This design was run with modified .lib files in place of the original ASAP7 PDK's. Gate delays, capacitances and power were changed (see the excerpt below), so these are not the results of the original ASAP7. The PDK's .lef, .gds and wire RC files are unchanged.

==> src/rtl/phase_counter.sv <==
// Programmable-modulus up/down counter with enable prescaler, terminal-count
// pulse and selectable wrap or saturate behaviour at the terminal value.
module phase_counter #(
    parameter int WIDTH    = 6,
    parameter int PRESCALE = 1,
    parameter int SATURATE = 0
) (
    input  logic             clk,
    input  logic             reset,
    input  logic             clear,
    input  logic             load,
    input  logic [WIDTH-1:0] load_val,
    input  logic             en,
    input  logic             dir,
    input  logic [WIDTH-1:0] limit,
    output logic [WIDTH-1:0] q,
    output logic             tc
);

    localparam int PW = (PRESCALE > 1) ? $clog2(PRESCALE) : 1;
    localparam logic [PW-1:0] PRE_LAST = PW'(PRESCALE - 1);

    logic [WIDTH-1:0] q_reg, q_next;
    logic [PW-1:0]    pre_reg, pre_next;
    logic             tc_reg, tc_next;
    logic             pre_last;
    logic             step;
    logic             term;

    assign pre_last = (pre_reg == PRE_LAST);
    assign step     = en && pre_last;

    // Counting up, anything at or beyond limit (e.g. after an oversized load)
    // is terminal; counting down only zero is.
    assign term = dir ? (q_reg >= limit) : (q_reg == '0);

    always_comb begin
        q_next   = q_reg;
        pre_next = pre_reg;
        tc_next  = 1'b0;
        if (clear) begin
            q_next   = '0;
            pre_next = '0;
        end else if (load) begin
            q_next   = load_val;
            pre_next = '0;
        end else begin
            if (en) begin
                pre_next = pre_last ? '0 : pre_reg + PW'(1);
            end
            if (step) begin
                tc_next = term;
                if (!term) begin
                    q_next = dir ? q_reg + WIDTH'(1) : q_reg - WIDTH'(1);
                end else if (SATURATE == 0) begin
                    q_next = dir ? '0 : limit;
                end
            end
        end
    end

    always_ff @(posedge clk) begin
        if (reset) begin
            q_reg   <= '0;
            pre_reg <= '0;
            tc_reg  <= 1'b0;
        end else begin
            q_reg   <= q_next;
            pre_reg <= pre_next;
            tc_reg  <= tc_next;
        end
    end

    assign q  = q_reg;
    assign tc = tc_reg;

endmodule

==> config.mk <==
export PLATFORM = asap7
export DESIGN_NAME = phase_counter
export DESIGN_NICKNAME = d
export VERILOG_FILES = /design/src/rtl/phase_counter.sv
export SDC_FILE = /design/constraint.sdc
export NUM_CORES = 1
export LEC_CHECK = 0
export BUFFER_PORTS_ARGS = -buffer_cell BUFx2_ASAP7_75t_R
export CORE_MARGIN = 1.5
export CORE_UTILIZATION = 30
export CORNER = TC
export CTS_CLUSTER_DIAMETER = 30
export DETAILED_ROUTE_END_ITERATION = 8
export GPL_TIMING_DRIVEN = 0
export PLACE_DENSITY = 0.54
export SETUP_SLACK_MARGIN = 2.0
export SLEW_MARGIN = 20
export SYNTH_ARGS = -nofsm -noshare
export SYNTH_HDL_FRONTEND = slang
export SYNTH_SLANG_ARGS = --single-unit
export TC_NLDM_LIB_FILES = /design/modified/asap7sc7p5t_AO_RVT_TT_nldm_211120.lib /design/modified/asap7sc7p5t_INVBUF_RVT_TT_nldm_220122.lib /design/modified/asap7sc7p5t_OA_RVT_TT_nldm_211120.lib /design/modified/asap7sc7p5t_SIMPLE_RVT_TT_nldm_211120.lib /design/modified/asap7sc7p5t_SEQ_RVT_TT_nldm_220123.lib
==> constraint.sdc <==
# times in ps, capacitances in fF
create_clock -name clk -period 370 [get_ports clk]
set_clock_uncertainty 15 [all_clocks]
set_input_delay 37 -clock clk [delete_from_list [all_inputs] [get_ports clk]]
set_output_delay 37 -clock clk [all_outputs]
set_load 1 [all_outputs]
==> asap7_excerpts/config.mk <==
# Some lines of asap7/config.mk
# A value set with ?= is a default, which the design's own settings replace.
export DONT_USE_CELLS          = *x1p*_ASAP7* *xp*_ASAP7*
export DONT_USE_CELLS          += SDF* ICG*
export IO_PLACER_H             ?= M4
export IO_PLACER_V             ?= M5
export PLACE_DENSITY ?= 0.60
export MIN_ROUTING_LAYER       ?= M2
export MIN_CLK_ROUTING_LAYER   ?= M4
export MAX_ROUTING_LAYER       ?= M7
==> asap7_excerpts/tech.lef <==
# Some lines of asap7/lef/asap7_tech_1x_201209.lef
LAYER M2
  TYPE ROUTING ;
  DIRECTION HORIZONTAL ;
  WIDTH 0.018 ;
  PITCH 0.045 0.036 ;
END M2
LAYER M3
  TYPE ROUTING ;
  DIRECTION VERTICAL ;
  PITCH 0.036 ;
  WIDTH 0.018 ;
END M3
LAYER M4
  TYPE ROUTING ;
  DIRECTION HORIZONTAL ;
  PITCH 0.048 ;
  WIDTH 0.024 ;
END M4
LAYER M5
  TYPE ROUTING ;
  DIRECTION VERTICAL ;
  PITCH 0.048 ;
  WIDTH 0.024 ;
END M5
LAYER M6
  TYPE ROUTING ;
  DIRECTION HORIZONTAL ;
  PITCH 0.064 ;
  WIDTH 0.032 ;
END M6
LAYER M7
  TYPE ROUTING ;
  DIRECTION VERTICAL ;
  PITCH 0.064 ;
  WIDTH 0.032 ;
  TYPE ROUTING ;
  DIRECTION VERTICAL ;
END M7
# Some lines of asap7/lef/asap7sc7p5t_28_R_1x_220121a.lef
SITE asap7sc7p5t
  CLASS CORE ;
  SIZE 0.054 BY 0.270 ;
END asap7sc7p5t
==> asap7_excerpts/setRC.tcl <==
# Some lines of asap7/setRC.tcl
# kohm/um and fF/um, for estimates until the routed wires are extracted.
set_layer_rc -layer M2 -resistance 4.62311E-02 -capacitance 1.84542E-01
set_layer_rc -layer M3 -resistance 3.63251E-02 -capacitance 1.53955E-01
set_layer_rc -layer M4 -resistance 2.03083E-02 -capacitance 1.89434E-01
set_layer_rc -layer M5 -resistance 1.93005E-02 -capacitance 1.71593E-01
set_layer_rc -layer M6 -resistance 1.18619E-02 -capacitance 1.76146E-01
set_layer_rc -layer M7 -resistance 1.25311E-02 -capacitance 1.47030E-01
set_wire_rc -signal -resistance 3.23151E-02 -capacitance 1.73323E-01
set_wire_rc -clock -resistance 5.13971E-02 -capacitance 1.44549E-01
==> asap7_excerpts/modified/cells.lib <==
/* Modified .lib (not the original ASAP7 values) */
/* An excerpt, not the whole library; the values are the modified ones that the flow read. Cells:
   for some kinds of gate, the type with the most instances after synthesis of run 1. Some cells of
   the worst setup path after layout of run 1 are included. Delay tables are given for some arcs of
   that path, cut to the rows and columns near its slews and loads. Of an arc's conditions, only
   those that set its delay on the path are kept. Further tables are examples, with their first few
   index points only. Units and nominal conditions, the same in each file, are given once. Other
   cells, attributes and tables are omitted. */
/* /design/modified/asap7sc7p5t_AO_RVT_TT_nldm_211120.lib (modified) */
library (asap7sc7p5t_AO_RVT_TT_nldm_211120) {
  delay_model : table_lookup;
  capacitive_load_unit (1,ff);
  leakage_power_unit : "1pW";
  time_unit : "1ps";
  voltage_unit : "1V";
  nom_voltage : 0.7;
  lu_table_template (delay_template_7x7_x1) {
    variable_1 : input_net_transition;
    variable_2 : total_output_net_capacitance;
  }
  power_lut_template (power_template_7x7_x1) {
    variable_1 : input_transition_time;
    variable_2 : total_output_net_capacitance;
  }
  cell (AO221x1_ASAP7_75t_R) {
    area : 0.1458;
    leakage_power () {
      value : 52.2315;
    }
    pin (Y) {
      direction : output;
      function : "(A1 * A2) + (B1 * B2) + (C)";
      timing () {
        related_pin : "B2";
        timing_sense : positive_unate;
        timing_type : combinational;
        when : "(A1 * !A2 * B1 * !C)";
        cell_rise (delay_template_7x7_x1) {
          index_1 ("5, 10, 20");
          index_2 ("0.72, 1.44, 2.88");
          values ( \
            "22.9492, 26.6994, 33.1593", \
            "24.0313, 27.7765, 34.2354", \
            "26.2454, 29.9758, 36.4479" \
          );
        }
      }
      internal_power () {
        related_pin : "C";
        when : "(!A1 * !A2 * !B1 * !B2)";
        rise_power (power_template_7x7_x1) {
          index_1 ("5, 10, 20");
          index_2 ("0.72, 1.44");
          values ( \
            "0.0703073, 0.0731343", \
            "0.0686181, 0.0713238", \
            "0.0653324, 0.0672533" \
          );
        }
      }
    }
    pin (A1) {
      direction : input;
      capacitance : 0.52382;
    }
    pin (A2) {
      direction : input;
      capacitance : 0.485743;
    }
    pin (B1) {
      direction : input;
      capacitance : 0.574798;
    }
    pin (B2) {
      direction : input;
      capacitance : 0.538299;
    }
    pin (C) {
      direction : input;
      capacitance : 0.53464;
    }
  }
}
/* /design/modified/asap7sc7p5t_INVBUF_RVT_TT_nldm_220122.lib (modified) */
library (asap7sc7p5t_INVBUF_RVT_TT_nldm_211120) {
  lu_table_template (delay_template_7x7_x1) {
    variable_1 : input_net_transition;
    variable_2 : total_output_net_capacitance;
  }
  cell (BUFx3_ASAP7_75t_R) {
    area : 0.08748;
    leakage_power () {
      value : 165.755;
    }
    pin (Y) {
      direction : output;
      function : "A";
      timing () {
        related_pin : "A";
        timing_sense : positive_unate;
        timing_type : combinational;
        cell_rise (delay_template_7x7_x1) {
          index_1 ("5, 10");
          index_2 ("1.44, 2.88, 5.76");
          values ( \
            "16.4094, 18.985, 23.5018", \
            "18.3056, 20.8683, 25.3823" \
          );
        }
      }
    }
    pin (A) {
      direction : input;
      capacitance : 0.692549;
    }
  }
  cell (INVx1_ASAP7_75t_R) {
    area : 0.04374;
    leakage_power () {
      value : 28.1373;
    }
    pin (Y) {
      direction : output;
      function : "!A";
      timing () {
        related_pin : "A";
        timing_sense : negative_unate;
        timing_type : combinational;
        cell_rise (delay_template_7x7_x1) {
          index_1 ("5, 10, 20");
          index_2 ("0.72, 1.44, 2.88");
          values ( \
            "7.73601, 11.0222, 17.4446", \
            "9.74328, 13.0098, 19.3904", \
            "12.9844, 17.1008, 23.7044" \
          );
        }
      }
    }
    pin (A) {
      direction : input;
      capacitance : 0.489743;
    }
  }
}
/* /design/modified/asap7sc7p5t_OA_RVT_TT_nldm_211120.lib (modified) */
library (asap7sc7p5t_OA_RVT_TT_nldm_211120) {
  lu_table_template (delay_template_7x7_x1) {
    variable_1 : input_net_transition;
    variable_2 : total_output_net_capacitance;
  }
  cell (OAI21x1_ASAP7_75t_R) {
    area : 0.11664;
    leakage_power () {
      value : 123.275;
    }
    pin (Y) {
      direction : output;
      function : "(!A1 * !A2) + (!B)";
      timing () {
        related_pin : "A1";
        timing_sense : negative_unate;
        timing_type : combinational;
        cell_rise (delay_template_7x7_x1) {
          index_1 ("5, 10");
          index_2 ("0.72, 1.44");
          values ( \
            "14.9808, 19.113", \
            "17.1805, 21.3542" \
          );
        }
      }
    }
    pin (A1) {
      direction : input;
      capacitance : 1.22364;
    }
    pin (A2) {
      direction : input;
      capacitance : 1.04775;
    }
    pin (B) {
      direction : input;
      capacitance : 1.37576;
    }
  }
}
/* /design/modified/asap7sc7p5t_SIMPLE_RVT_TT_nldm_211120.lib (modified) */
library (asap7sc7p5t_SIMPLE_RVT_TT_nldm_211120) {
  lu_table_template (delay_template_7x7_x1) {
    variable_1 : input_net_transition;
    variable_2 : total_output_net_capacitance;
  }
  power_lut_template (power_template_7x7_x1) {
    variable_1 : input_transition_time;
    variable_2 : total_output_net_capacitance;
  }
  cell (AND2x2_ASAP7_75t_R) {
    area : 0.08748;
    leakage_power () {
      value : 67.4037;
    }
    pin (Y) {
      direction : output;
      function : "(A * B)";
    }
    pin (A) {
      direction : input;
      capacitance : 0.357661;
    }
    pin (B) {
      direction : input;
      capacitance : 0.389478;
    }
  }
  cell (AND2x4_ASAP7_75t_R) {
    area : 0.1458;
    pin (Y) {
      direction : output;
      function : "(A * B)";
      timing () {
        related_pin : "B";
        timing_sense : positive_unate;
        timing_type : combinational;
        cell_rise (delay_template_7x7_x1) {
          index_1 ("10, 20, 40");
          index_2 ("2.88, 5.76, 11.52");
          values ( \
            "20.5825, 24.2343, 30.6413", \
            "23.8446, 27.4872, 33.8932", \
            "28.8381, 32.5718, 39.0805" \
          );
        }
      }
    }
    pin (A) {
      direction : input;
      capacitance : 0.756887;
    }
    pin (B) {
      direction : input;
      capacitance : 0.729949;
    }
  }
  cell (FAx1_ASAP7_75t_R) {
    area : 0.20412;
    leakage_power () {
      value : 173.995;
    }
    pin (CON) {
      direction : output;
      function : "(!A * !B) + (!A * !CI) + (!B * !CI)";
      timing () {
        related_pin : "CI";
        timing_sense : negative_unate;
        timing_type : combinational;
        when : "(!A * B)";
        cell_rise (delay_template_7x7_x1) {
          index_1 ("40, 80, 160");
          index_2 ("1.44, 2.88");
          values ( \
            "39.1423, 51.7046", \
            "51.3261, 66.2462", \
            "67.7085, 87.679" \
          );
        }
      }
    }
    pin (SN) {
      direction : output;
      function : "(A * B * !CI) + (A * !B * CI) + (!A * B * CI) + (!A * !B * !CI)";
    }
    pin (A) {
      direction : input;
      capacitance : 1.84523;
    }
    pin (B) {
      direction : input;
      capacitance : 2.01668;
    }
    pin (CI) {
      direction : input;
      capacitance : 1.5094;
    }
  }
  cell (NAND3x1_ASAP7_75t_R) {
    area : 0.16038;
    leakage_power () {
      value : 51.4738;
    }
    pin (Y) {
      direction : output;
      function : "(!A) + (!B) + (!C)";
      timing () {
        related_pin : "A";
        timing_sense : negative_unate;
        timing_type : combinational;
        cell_rise (delay_template_7x7_x1) {
          index_1 ("5, 10");
          index_2 ("0.72, 1.44, 2.88");
          values ( \
            "12.6356, 16.7856, 24.5248", \
            "14.7658, 18.9396, 26.6998" \
          );
        }
      }
    }
    pin (A) {
      direction : input;
      capacitance : 1.39707;
    }
    pin (B) {
      direction : input;
      capacitance : 1.36116;
    }
    pin (C) {
      direction : input;
      capacitance : 1.30464;
    }
  }
  cell (NOR2x1_ASAP7_75t_R) {
    area : 0.08748;
    leakage_power () {
      value : 40.2108;
    }
    pin (Y) {
      direction : output;
      function : "(!A * !B)";
      timing () {
        related_pin : "A";
        timing_sense : negative_unate;
        timing_type : combinational;
        cell_rise (delay_template_7x7_x1) {
          index_1 ("5, 10, 20");
          index_2 ("0.72, 1.44");
          values ( \
            "16.3332, 21.2707", \
            "18.9793, 23.9558", \
            "23.1806, 28.7182" \
          );
        }
      }
    }
    pin (A) {
      direction : input;
      capacitance : 0.931265;
    }
    pin (B) {
      direction : input;
      capacitance : 0.945977;
    }
  }
  cell (OR3x1_ASAP7_75t_R) {
    area : 0.08748;
    leakage_power () {
      value : 60.2598;
    }
    pin (Y) {
      direction : output;
      function : "(A) + (B) + (C)";
      timing () {
        related_pin : "A";
        timing_sense : positive_unate;
        timing_type : combinational;
        cell_rise (delay_template_7x7_x1) {
          index_1 ("5, 10, 20");
          index_2 ("0.72, 1.44, 2.88");
          values ( \
            "13.4377, 16.5286, 22.4025", \
            "15.1302, 18.2152, 24.0984", \
            "18.034, 21.1265, 27.0161" \
          );
        }
      }
    }
    pin (A) {
      direction : input;
      capacitance : 0.585594;
    }
    pin (B) {
      direction : input;
      capacitance : 0.547531;
    }
    pin (C) {
      direction : input;
      capacitance : 0.547815;
    }
  }
  cell (XNOR2x2_ASAP7_75t_R) {
    area : 0.16038;
    leakage_power () {
      value : 165.576;
    }
    pin (Y) {
      direction : output;
      function : "(A * B) + (!A * !B)";
      timing () {
        related_pin : "B";
        timing_sense : negative_unate;
        timing_type : combinational;
        when : "!A";
        cell_rise (delay_template_7x7_x1) {
          index_1 ("10, 20, 40");
          index_2 ("1.44, 2.88");
          values ( \
            "51.7431, 57.451", \
            "56.9366, 62.6877", \
            "65.5441, 71.2899" \
          );
        }
      }
      internal_power () {
        related_pin : "B";
        when : "!A";
        rise_power (power_template_7x7_x1) {
          index_1 ("5, 10, 20");
          index_2 ("1.44, 2.88");
          values ( \
            "0.313402, 0.318419", \
            "0.310868, 0.315677", \
            "0.307137, 0.311946" \
          );
        }
      }
    }
    pin (A) {
      direction : input;
      capacitance : 0.797577;
    }
    pin (B) {
      direction : input;
      capacitance : 0.771085;
    }
  }
}
/* /design/modified/asap7sc7p5t_SEQ_RVT_TT_nldm_220123.lib (modified) */
library (asap7sc7p5t_SEQ_RVT_TT_nldm_220123) {
  lu_table_template (delay_template_7x7) {
    variable_1 : input_net_transition;
    variable_2 : total_output_net_capacitance;
  }
  power_lut_template (passive_power_template_7x1) {
    variable_1 : input_transition_time;
  }
  cell (DFFHQNx1_ASAP7_75t_R) {
    area : 0.2916;
    leakage_power () {
      value : 181.492;
    }
    pin (QN) {
      direction : output;
      function : "IQN";
      timing () {
        related_pin : "CLK";
        timing_sense : non_unate;
        timing_type : rising_edge;
        cell_fall (delay_template_7x7) {
          index_1 ("10, 20, 40");
          index_2 ("5.76, 11.52");
          values ( \
            "84.0763, 107.797", \
            "87.8417, 111.57", \
            "94.3161, 118.062" \
          );
        }
      }
    }
    pin (CLK) {
      direction : input;
      capacitance : 0.526957;
      internal_power () {
        when : "(!D * !QN)";
        fall_power (passive_power_template_7x1) {
          index_1 ("5, 10, 20");
          values ( \
            "0.556622, 0.553293, 0.547571" \
          );
        }
      }
    }
    pin (D) {
      direction : input;
      capacitance : 0.620292;
    }
    ff (IQN,IQNN) {
      clocked_on : "CLK";
      next_state : "!D";
    }
  }
}
Results with the modified .lib:
# Use of the excerpt's cells after synthesis of run 1
synth_cell_usage:
  columns: ["cell_type", "n", "total_area_um2"]
  rows:
  - ["INVx1", 11, 0.481]
  - ["DFFHQNx1", 7, 2.041]
  - ["AO221x1", 6, 0.875]
  - ["AND2x2", 6, 0.525]
  - ["XNOR2x2", 5, 0.802]
  - ["AND2x4", 5, 0.729]
  - ["OAI21x1", 4, 0.467]
  - ["BUFx3", 3, 0.262]
  - ["NOR2x1", 3, 0.262]
  - ["OR3x1", 3, 0.262]
  - ["FAx1", 1, 0.204]
  - ["NAND3x1", 1, 0.160]
  - ["types not in the excerpt (15)", 32, 3.689]
  - ["all cells", 87, 10.760]

# Cell delays on the worst setup path of the routed design of run 1
# Extracted parasitics: loads include the wires, and delays are computed at the effective capacitance, not at the whole load.
layout_launch:
  path_type: "reg-to-reg"
  launch_clk_at_ps: 40.9
layout_path_arcs:
  columns: ["cell_type", "pins", "edge_in_out", "wire_delay_in_ps", "in_slew_ps", "load_fF", "arc_delay_ps"]
  rows:
  - ["DFFHQNx1", "CLK -> QN", "rise -> fall", 0.0, 17.6, 7.06, 91.7]
  - ["FAx1", "CI -> CON", "fall -> rise", 1.5, 73.9, 2.07, 55.8]
  - ["XNOR2x2", "B -> Y", "rise -> fall", 0.1, 73.1, 0.79, 78.6]
  - ["XNOR2x2", "B -> Y", "fall -> rise", 0.1, 18.1, 0.85, 53.5]
  - ["AO221x1", "B2 -> Y", "rise -> rise", 0.1, 17.1, 0.90, 26.5]
  - ["AND2x4", "B -> Y", "rise -> rise", 0.1, 14.9, 0.68, 19.4]
layout_capture:
  arrival_time_ps: 368.3
  t_required_ps: 385.5
  setup_slack_ps: 17.2

Results with the modified .lib:
==> results of run 1 <==
worst min-delay path by stage:
| stage | depth (start not counted) | to | slack [ps] |
|---|---|---|---|
| 2_1_floorplan | 2 | q[4]$_SDFFE_PP0P_ | 47 |
| 3_3_place_gp | 3 | q[5]$_SDFFE_PP0P_ | 66 |
| 3_5_place_dp | 3 | q[5]$_SDFFE_PP0P_ | 66 |
| 4_1_cts | 3 | q[5]$_SDFFE_PP0P_ | 20 |
| 5_1_grt | 3 | q[5]$_SDFFE_PP0P_ | 18 |
| 6_report | 3 | q[5]$_SDFFE_PP0P_ | 20 |
repair_timing:
| item | CTS | global route |
|---|---|---|
| setup buffers | 0 | 3 |
| gates resized for setup | 1 | 0 |
| setup endpoints to repair | 4 | 4 |
| gates cloned | 0 | 0 |
power by group through the flow:
stage               registers, mW  logic, mW  clock network (mW)
finish                     0.0243     0.0287              0.0157
global route               0.0244     0.0302              0.0166
CTS                        0.0245     0.0282              0.0156
detailed placement         0.0252     0.0281                   0
global placement           0.0252     0.0280                   0
floorplan                  0.0250     0.0214                   0
stage by stage:
step	utilization (%)	TNS, ps	hold WS [ps]
5_1_grt	42.16	0	18.05
3_3_place_gp	40.56	-17.01	65.53
2_1_floorplan	-	0	46.59
4_1_cts	41.39	0	20.24
3_5_place_dp	40.56	-11.72	65.58
6_report	42.16	0	20.07
routing by layer:
layer  GRT usage, %  routed length [µm]  share of wire [%]  vias up
M6                0                   0                  0        0
M2            8.242                  99                 42      469
M1                -                   -                  -      364
M4            1.875                  20                8.5       10
M3            6.661                 103                 44       44
M7                0                   0                  0        -
M5            1.459                  11                4.7        0
layout make-up:
type                       count  area, µm²
sequential                     7      2.056
fill                         197      19.48
tap                           42      1.225
inverter                      13     0.5978
clock inverter                 1    0.04374
clock buffer                   3     0.2187
timing repair buffer          26      1.939
buffer                         5     0.5249
multi-input combinational     62      7.596
cell families (layout without fill, tap and decap cells):
| family | count (synthesis) | count (layout) |
|---|---|---|
| flip-flops | 7 | 7 |
| AO/OA/AOI/OAI | 25 | 25 |
| buffers and inverters | 18 | 48 |
| AND/OR/NAND/NOR | 28 | 28 |
| adder cells (fa/ha/maj) | 1 | 1 |
| XOR/XNOR | 8 | 8 |
Yosys cell counts (3+ instances only):
library cell / count
OR3x1: 3
AO221x1: 6
INVx1: 11
XNOR2x1: 3
BUFx3: 3
NOR2x1: 3
OA21x2: 4
DFFHQNx1: 7
AO21x1: 4
XNOR2x2: 5
AND2x2: 6
AND2x4: 5
AND3x1: 3
AND4x1: 3
OAI21x1: 4
tightest hold or removal path, stage by stage:
cell	delay, ps
BUFx2	16
AO21x1	18
AO22x1	19
==> impl_metrics.env, run 1 <==
export IMPL_status="completed"
export IMPL_gp_congestion=0.4749
export IMPL_cts_tree="built"
export IMPL_largest_reg_flops=6
export IMPL_place_inst=152
export IMPL_crit_top_cell="XNOR2x2"
export IMPL_pwr_share_clk_pct=22.8
export IMPL_cp_buffers_inverters=0
export IMPL_ys_warn_count=1
export IMPL_fin_nets=137
export IMPL_synthXorXnorAreaFrac_pct=12.33
export IMPL_seqPwrFrac_pct=35.4
export IMPL_crit_end="q[2]$_SDFFE_PP0P_"
export IMPL_yosys_area_share_adder_pct=1.897
export IMPL_max_stage_delay_ps=92
export IMPL_power_leakage_nw=8.022
export IMPL_pre_cts_ws_ps=-3.553
export IMPL_final_min_clock_period_ps=352.8
export IMPL_synth_simple_area_share_pct=27.51
export IMPL_cts_htree_levels=1
export IMPL_reg2reg_slack_ps=17
export IMPL_row_count=21
export IMPL_worstPathArrival_ps=368
export IMPL_core_um2=33.68
export IMPL_synthesis_area_um2=10.76
export IMPL_grt_max_degree=11
export IMPL_synth_compound_gate_area_share_pct=28.86
export IMPL_hold_path_startpoint="load_val[5]"
export IMPL_clock_latency_ps=41
export IMPL_drc=0
export IMPL_layout_common_cells="BUFx2, INVx1"
export IMPL_synth_cell_types=27
export IMPL_ys_seq_area_share_pct=18.97
export IMPL_dieArea_um2=80.78
export IMPL_postSynthCellCount=87
export IMPL_numPortBuffers=23
export IMPL_async_flop_share_pct=0
export IMPL_fmax_ghz=2.835
export IMPL_layout_commonest_cell="BUFx2"
export IMPL_stdcell_count=159
export IMPL_crit_chain="FAx1, XNOR2x2, XNOR2x2, AO221x1, AND2x4"
export IMPL_first_pass_iters=3
export IMPL_area_delta_synth_final_pct=31.98
export IMPL_clk_pin_slew_ps=18
export IMPL_rsz0062_at_grt="false"
export IMPL_cap_viol_max_count=0
export IMPL_critPathTopFamily="XOR/XNOR gates"
export IMPL_syn_num_nets=106
export IMPL_hold_class="in -> reg"
export IMPL_place_area_um2=13.66
export IMPL_synth_seq_cells=7
export IMPL_synth_top_area_share_pct=18.97
export IMPL_worstPathMaxFanout=8
export IMPL_wirelength_um=234
export IMPL_grt_pass1_wl_um=374
export IMPL_hpwl_um=191.1
export IMPL_clockBufferDepth=2
export IMPL_crit_path_start="q[1]$_SDFFE_PP0P_"
export IMPL_grt_pass1_vias=837
export IMPL_drive_above_1_share_pct=52.99
export IMPL_drt_iter0_drc=35
export IMPL_die_height_um=8.988
export IMPL_swShare_pct=33.68
export IMPL_period_share_pct=95.34
export IMPL_p_total_mw=0.06880
export IMPL_viasPerCell=5.579
export IMPL_stdcell_area_um2=14.20
export IMPL_post_drt_wl_per_cell_um=1.472
export IMPL_diodes=0
export IMPL_pwr_share_comb_pct=41.8
export IMPL_ys_flop_type="DFFHQNx1"
export IMPL_start_kind="flip-flop"
export IMPL_postCtsHoldBufs=0
export IMPL_drv_slew=0
export IMPL_hold_viol_final=0
export IMPL_synth_comb_area_leader="compound AO/OA/AOI/OAI gates"
export IMPL_gr_total_overflow=0
export IMPL_required_ps=386
export IMPL_vias=887
export IMPL_setup_viol=0
export IMPL_antenna_left=0
export IMPL_cts_buffers=3
export IMPL_p_per_area_nw_per_um2=4845
export IMPL_synth_area_leaders="DFFHQNx1, AO221x1, XNOR2x2, AND2x4, AND2x2"
export IMPL_grt_use_total_pct=3.718
export IMPL_crit_type="reg -> reg"
export IMPL_cp_depth=5
export IMPL_worstReg2RegStart="q[1]$_SDFFE_PP0P_"
export IMPL_cts_sinks=7
export IMPL_ir_worst_vdd_uv=1042
export IMPL_maxSlewHeadroom_pct=67.78
export IMPL_cts_root_buf="BUFx2"
export IMPL_slowest_stage="DFFHQNx1"
export IMPL_syn_avg_cell_area_um2=0.1237
export IMPL_p_int_mw=0.04562
export IMPL_r2r_end="q[2]$_SDFFE_PP0P_"
export IMPL_fin_ws_ps=17.24
export IMPL_worstSetupEndpointType="flip-flop"
export IMPL_io_pins=25
export IMPL_power_switching_mw=0.02317
export IMPL_fp_dieW_um=8.988
export IMPL_yosys_area_top_type="DFFHQNx1"
export IMPL_reg2regPathDepth=5
export IMPL_worstMarginPinSlew_ps=103.1
export IMPL_initial_core_util_pct=31.95
Note: power is estimated with default switching activity, not from simulation.
==> run 2, diff against run 1 <==
Settings changed: CAP_MARGIN from default to 40, CTS_BUF_LIST from default to BUFx4_ASAP7_75t_R.
Results with the modified .lib:
==> run 2 against run 1 <==
Setup slack worse by 5.4 ps. Worst hold slack worse by 8.4 ps. Wire length down 1.3%. Non-clock buffer count down 3. Critical path depth up 1. Sequential share of layout area up 0.18 points. Largest cell class unchanged. Largest power group unchanged.
==> impl_metrics.env, run 2 (same netlist as run 1, synthesis figures left out) <==
export IMPL_crit_chain="OA211x2, OA31x2, OA211x2, AND2x4, AO221x1, AND2x4"
export IMPL_crit_type="reg -> reg"
export IMPL_largest_reg_flops=6
export IMPL_power_leakage_nw=7.751
export IMPL_hold_ws_ps=11.69
export IMPL_cts_setup_buffers=0
export IMPL_fillers=191
export IMPL_cts_root_buf="BUFx4"
export IMPL_p_per_area_nw_per_um2=5214
export IMPL_worstMarginPinSlew_ps=102.1
export IMPL_antenna_left=0
export IMPL_maxSlewHeadroom_pct=68.10
export IMPL_slowest_stage="DFFHQNx2"
export IMPL_hpwl_um=191.1
export IMPL_gp_congestion=0.4749
export IMPL_fmax_ghz=2.792
export IMPL_hold_path_startpoint="load_val[5]"
export IMPL_worstPathArrival_ps=390
export IMPL_final_util_pct=41.64
export IMPL_worstPathMaxFanout=8
export IMPL_grt_max_degree=11
export IMPL_grt_pass1_vias=837
export IMPL_area_delta_synth_final_pct=30.35
export IMPL_grt_use_total_pct=3.736
export IMPL_reg2regPathDepth=6
export IMPL_wirelength_um=231
export IMPL_pwr_share_clk_pct=28.3
export IMPL_worstSetupEndpointType="flip-flop"
export IMPL_seqPwrFrac_pct=33.6
export IMPL_layout_commonest_cell="BUFx2"
export IMPL_reg2reg_slack_ps=12
export IMPL_hold_class="in -> reg"
export IMPL_hold_viol_final=0
export IMPL_drv_slew=0
export IMPL_cts_buffers=3
export IMPL_max_stage_delay_ps=92
export IMPL_p_int_mw=0.05011
export IMPL_worstReg2RegStart="q[0]$_SDFFE_PP0P_"
export IMPL_required_ps=402
export IMPL_cts_tree="built"
export IMPL_cts_htree_levels=1
export IMPL_drc=0
export IMPL_grt_pass1_wl_um=373
export IMPL_post_drt_wl_per_cell_um=1.481
export IMPL_cap_viol_max_count=0
export IMPL_first_pass_iters=3
export IMPL_start_kind="flip-flop"
export IMPL_clockBufferDepth=2
export IMPL_viasPerCell=5.756
export IMPL_critPathTopFamily="compound AO/OA/AOI/OAI gates"
export IMPL_vias=898
export IMPL_fp_dieW_um=8.988
export IMPL_final_min_clock_period_ps=358.1
export IMPL_r2r_end="q[2]$_SDFFE_PP0P_"
export IMPL_initial_core_util_pct=31.95
export IMPL_core_um2=33.68
export IMPL_layout_common_cells="BUFx2, INVx1, AND2x2, AO221x1, DFFHQNx1"
export IMPL_row_count=21
export IMPL_drt_iter0_drc=36
export IMPL_clk_pin_slew_ps=14
export IMPL_clock_latency_ps=50
export IMPL_swShare_pct=31.46
export IMPL_cp_buffers_inverters=0
export IMPL_io_pins=25
export IMPL_diodes=0
export IMPL_die_height_um=8.988
export IMPL_numPortBuffers=23
export IMPL_drive_above_1_share_pct=51.75
export IMPL_setup_viol=0
export IMPL_dieArea_um2=80.78
export IMPL_pwr_share_comb_pct=38.1
export IMPL_drt_m2_wl_um=96
export IMPL_gr_total_overflow=0
export IMPL_rsz0062_at_grt="false"
export IMPL_m4WireLength_um=20
export IMPL_period_share_pct=96.79
export IMPL_seq_area_um2=2.056
export IMPL_cts_sinks=7
export IMPL_whs_path_depth=3
export IMPL_min_to="q[5]$_SDFFE_PP0P_"
export IMPL_fin_nets=134
export IMPL_power_switching_mw=0.02301
export IMPL_ir_worst_vdd_uv=1285
export IMPL_status="completed"
export IMPL_multiInputGateArea_um2=7.596
export IMPL_wl_m3_um=103
run 2: final cells by class:
class / count / share of cell area [%]
Buffer: 5 / 3.742
Clock buffer: 3 / 2.183
Clock inverter: 1 / 0.3118
Inverter: 13 / 4.262
Multi-Input combinational cell: 62 / 54.16
Sequential cell: 7 / 14.66
Tap cell: 42 / 8.732
Timing Repair Buffer: 23 / 11.95
run 2: power groups by stage:
stage	logic, mW	clock network [mW]	registers [mW]
after floorplan	0.0214	0	0.0250
after global placement	0.0280	0	0.0252
after detailed placement	0.0281	0	0.0252
after CTS	0.0282	0.0206	0.0246
after global routing	0.0294	0.0216	0.0247
final	0.0279	0.0207	0.0246
run 2: repair_timing:
action,4_1_cts,5_1_grt
pin swaps,0,1
hold buffers,0,0
endpoints found under the setup margin,4,3
resized for setup,1,0
run 2: worst max path at each step:
| stage | slack, ps | start | to | cells after the start |
|---|---|---|---|---|
| detailed placement | -4 | q[0]$_SDFFE_PP0P_ | q[2]$_SDFFE_PP0P_ | 6 |
| floorplan | 17 | q[0]$_SDFFE_PP0P_ | q[3]$_SDFFE_PP0P_ | 6 |
| CTS | 9 | q[0]$_SDFFE_PP0P_ | q[2]$_SDFFE_PP0P_ | 6 |
| global route | 3 | q[0]$_SDFFE_PP0P_ | q[3]$_SDFFE_PP0P_ | 6 |
| global placement | -5 | q[0]$_SDFFE_PP0P_ | q[2]$_SDFFE_PP0P_ | 6 |
| finish | 12 | q[0]$_SDFFE_PP0P_ | q[2]$_SDFFE_PP0P_ | 6 |
run 2: per-layer routing:
layer	part of all wire, %	global-route usage [%]	vias to the layer above
M7	0	0	-
M4	8.7	2.031	10
M6	0	0	0
M3	45	6.661	45
M1	-	-	358
M2	42	8.197	485
M5	4.8	1.459	0
run 2: worst min-delay path, stage by stage:
cell and delay, ps:
BUFx2 16, AO21x1 18, AO22x1 19
run 2: through the flow:
step	power [mW]	TNS (ps)	area [µm²]	worst slack, ps	std cells
6_report	0.07313	0	14.03	11.87	156
5_1_grt	0.07563	0	14.03	3.052	156
4_1_cts	0.07340	0	14.03	8.853	156
3_5_place_dp	0.05329	-11.72	13.66	-3.553	152
3_3_place_gp	0.05320	-17.01	13.66	-5.027	152
2_1_floorplan	0.04639	0	10.76	17.13	87
==> run 3, diff against run 2 <==
==> constraint.sdc (replaced) <==
# times in ps, capacitances in fF
create_clock -name clk -period 370 [get_ports clk]
set_clock_uncertainty 15 [all_clocks]
set_input_delay 0 -clock clk [delete_from_list [all_inputs] [get_ports clk]]
set_output_delay 0 -clock clk [all_outputs]
set_load 1 [all_outputs]
Results with the modified .lib:
==> run 3 against run 2 <==
The run now ends with negative hold slack unresolved. Cell count up 10%. Clock power about the same. Setup slack better by 0.45 ps. Largest cell class unchanged.
==> impl_metrics.env, run 3 (same netlist as run 1, synthesis figures left out) <==
export IMPL_status="finished with violations"
export IMPL_violations="negative hold slack"
export IMPL_power_switching_mw=0.02369
export IMPL_pwr_share_clk_pct=27.2
export IMPL_whs_path_depth=3
export IMPL_p_int_mw=0.05184
export IMPL_multiInputGateArea_um2=7.596
export IMPL_fillers=186
export IMPL_fin_nets=150
export IMPL_largest_reg_flops=6
export IMPL_drc=0
export IMPL_gp_congestion=0.4749
export IMPL_p_total_mw=0.07555
export IMPL_row_count=21
export IMPL_hold_ws_ps=-0.003227
export IMPL_ir_worst_vdd_uv=1299
export IMPL_seq_area_um2=2.056
export IMPL_worstMarginPinSlew_ps=103.7
export IMPL_seqPwrFrac_pct=32.5
export IMPL_grt_pass1_vias=935
export IMPL_core_um2=33.68
export IMPL_min_to="q[0]$_SDFFE_PP0P_"
export IMPL_diodes=0
export IMPL_place_area_um2=13.66
export IMPL_vias=947
export IMPL_max_stage_delay_ps=92
export IMPL_antenna_left=0
export IMPL_rsz0062_at_grt="false"
export IMPL_drv_slew=0
export IMPL_reg2reg_slack_ps=12
export IMPL_grt_pass1_wl_um=400
export IMPL_fmax_ghz=2.796
export IMPL_p_per_area_nw_per_um2=4973
export IMPL_hold_viol_final=1
export IMPL_cts_buffers=3
export IMPL_hold_class="in -> reg"
export IMPL_wirelength_um=241
export IMPL_hold_path_startpoint="clear"
export IMPL_grt_use_total_pct=3.943
export IMPL_worstPathMaxFanout=8
export IMPL_cts_root_buf="BUFx4"
export IMPL_first_pass_iters=2
export IMPL_drt_iter0_drc=31
export IMPL_area_delta_synth_final_pct=41.19
export IMPL_reg2regPathDepth=6
export IMPL_worstPathArrival_ps=390
export IMPL_layout_common_cells="BUFx2, INVx1, AND2x2, AO221x1, DFFHQNx1"
export IMPL_drive_above_1_share_pct=57.69
export IMPL_cap_viol_max_count=0
export IMPL_cts_sinks=7
export IMPL_period_share_pct=96.67
export IMPL_layout_commonest_cell="BUFx2"
export IMPL_post_drt_wl_per_cell_um=1.401
export IMPL_maxSlewHeadroom_pct=67.59
export IMPL_cts_tree="built"
export IMPL_slowest_stage="DFFHQNx2"
export IMPL_power_leakage_nw=8.656
export IMPL_initial_core_util_pct=31.95
export IMPL_viasPerCell=5.506
export IMPL_dieArea_um2=80.78
export IMPL_grt_max_degree=11
export IMPL_swShare_pct=31.36
export IMPL_worstSetupEndpointType="flip-flop"
export IMPL_pwr_share_comb_pct=40.3
export IMPL_fin_ws_ps=12.32
export IMPL_io_pins=25
export IMPL_r2r_end="q[2]$_SDFFE_PP0P_"
export IMPL_clk_pin_slew_ps=14
export IMPL_clock_latency_ps=50
export IMPL_numPortBuffers=23
export IMPL_start_kind="flip-flop"
export IMPL_hpwl_um=191.1
export IMPL_required_ps=402
export IMPL_stdcell_area_um2=15.19
export IMPL_crit_chain="OA211x2, OA31x2, OA211x2, AND2x4, AO221x1, AND2x4"
export IMPL_cts_htree_levels=1
export IMPL_setup_viol=0
export IMPL_die_height_um=8.988
export IMPL_final_min_clock_period_ps=357.7
export IMPL_fp_dieW_um=8.988
export IMPL_gr_total_overflow=0
export IMPL_pre_cts_ws_ps=-3.553
export IMPL_worstReg2RegStart="q[0]$_SDFFE_PP0P_"
export IMPL_crit_type="reg -> reg"
export IMPL_clockBufferDepth=2
==> run 3: worst max path at each step <==
stage                                 start                end  slack [ps]  cells after the start
after floorplan           q[0]$_SDFFE_PP0P_  q[3]$_SDFFE_PP0P_          17                      6
after global placement    q[0]$_SDFFE_PP0P_  q[2]$_SDFFE_PP0P_          -5                      6
after detailed placement  q[0]$_SDFFE_PP0P_  q[2]$_SDFFE_PP0P_          -4                      6
after CTS                 q[0]$_SDFFE_PP0P_  q[2]$_SDFFE_PP0P_           9                      6
after global routing      q[0]$_SDFFE_PP0P_  q[3]$_SDFFE_PP0P_           3                      6
final                     q[0]$_SDFFE_PP0P_  q[2]$_SDFFE_PP0P_          12                      6
==> run 3: critical path: cells and delay by family, from the launching register on <==
kind             cells  cell delay, ps
AO/OA/AOI/OAI        4             200
flip-flops           1              92
AND/OR/NAND/NOR      2              46
==> run 3: area by class of cell <==
class | instances | area share (%)
multi-input cells | 62 | 50.00
repair buffers | 39 | 18.71
flip-flops and latches | 7 | 13.53
well taps | 42 | 8.061
inverters | 13 | 3.935
plain buffers | 5 | 3.455
clock buffers | 3 | 2.015
clock inverters | 1 | 0.2879
==> run 3: repair_timing <==
action	4_1_cts	5_1_grt
setup buffers	0	0
gates resized for setup	1	0
endpoints found under the hold margin	7	0
pin swaps	0	1
hold buffers	16	0
setup endpoints to repair	4	4
==> run 3: routing by layer <==
metal | routed length (µm) | GRT usage [%] | vias up
M7 | 0 | 0 | -
M6 | 0 | 0 | 0
M5 | 11 | 1.459 | 0
M4 | 17 | 1.667 | 10
M3 | 111 | 7.692 | 47
M2 | 100 | 8.379 | 501
M1 | - | - | 389
==> run 3: power groups by stage <==
stage | sequential, mW | clock (mW) | combinational (mW)
after floorplan | 0.0250 | 0 | 0.0214
after global placement | 0.0252 | 0 | 0.0280
after detailed placement | 0.0252 | 0 | 0.0281
after CTS | 0.0246 | 0.0206 | 0.0306
after global routing | 0.0247 | 0.0216 | 0.0320
final | 0.0246 | 0.0205 | 0.0304
==> run 3: metrics by stage <==
stage	instances	TNS, ps	utilization, %
floorplan	87	0	-
global placement	152	-17.01	40.56
detailed placement	152	-11.72	40.56
CTS	172	0	45.11
global route	172	0	45.11
finish	172	0	45.11
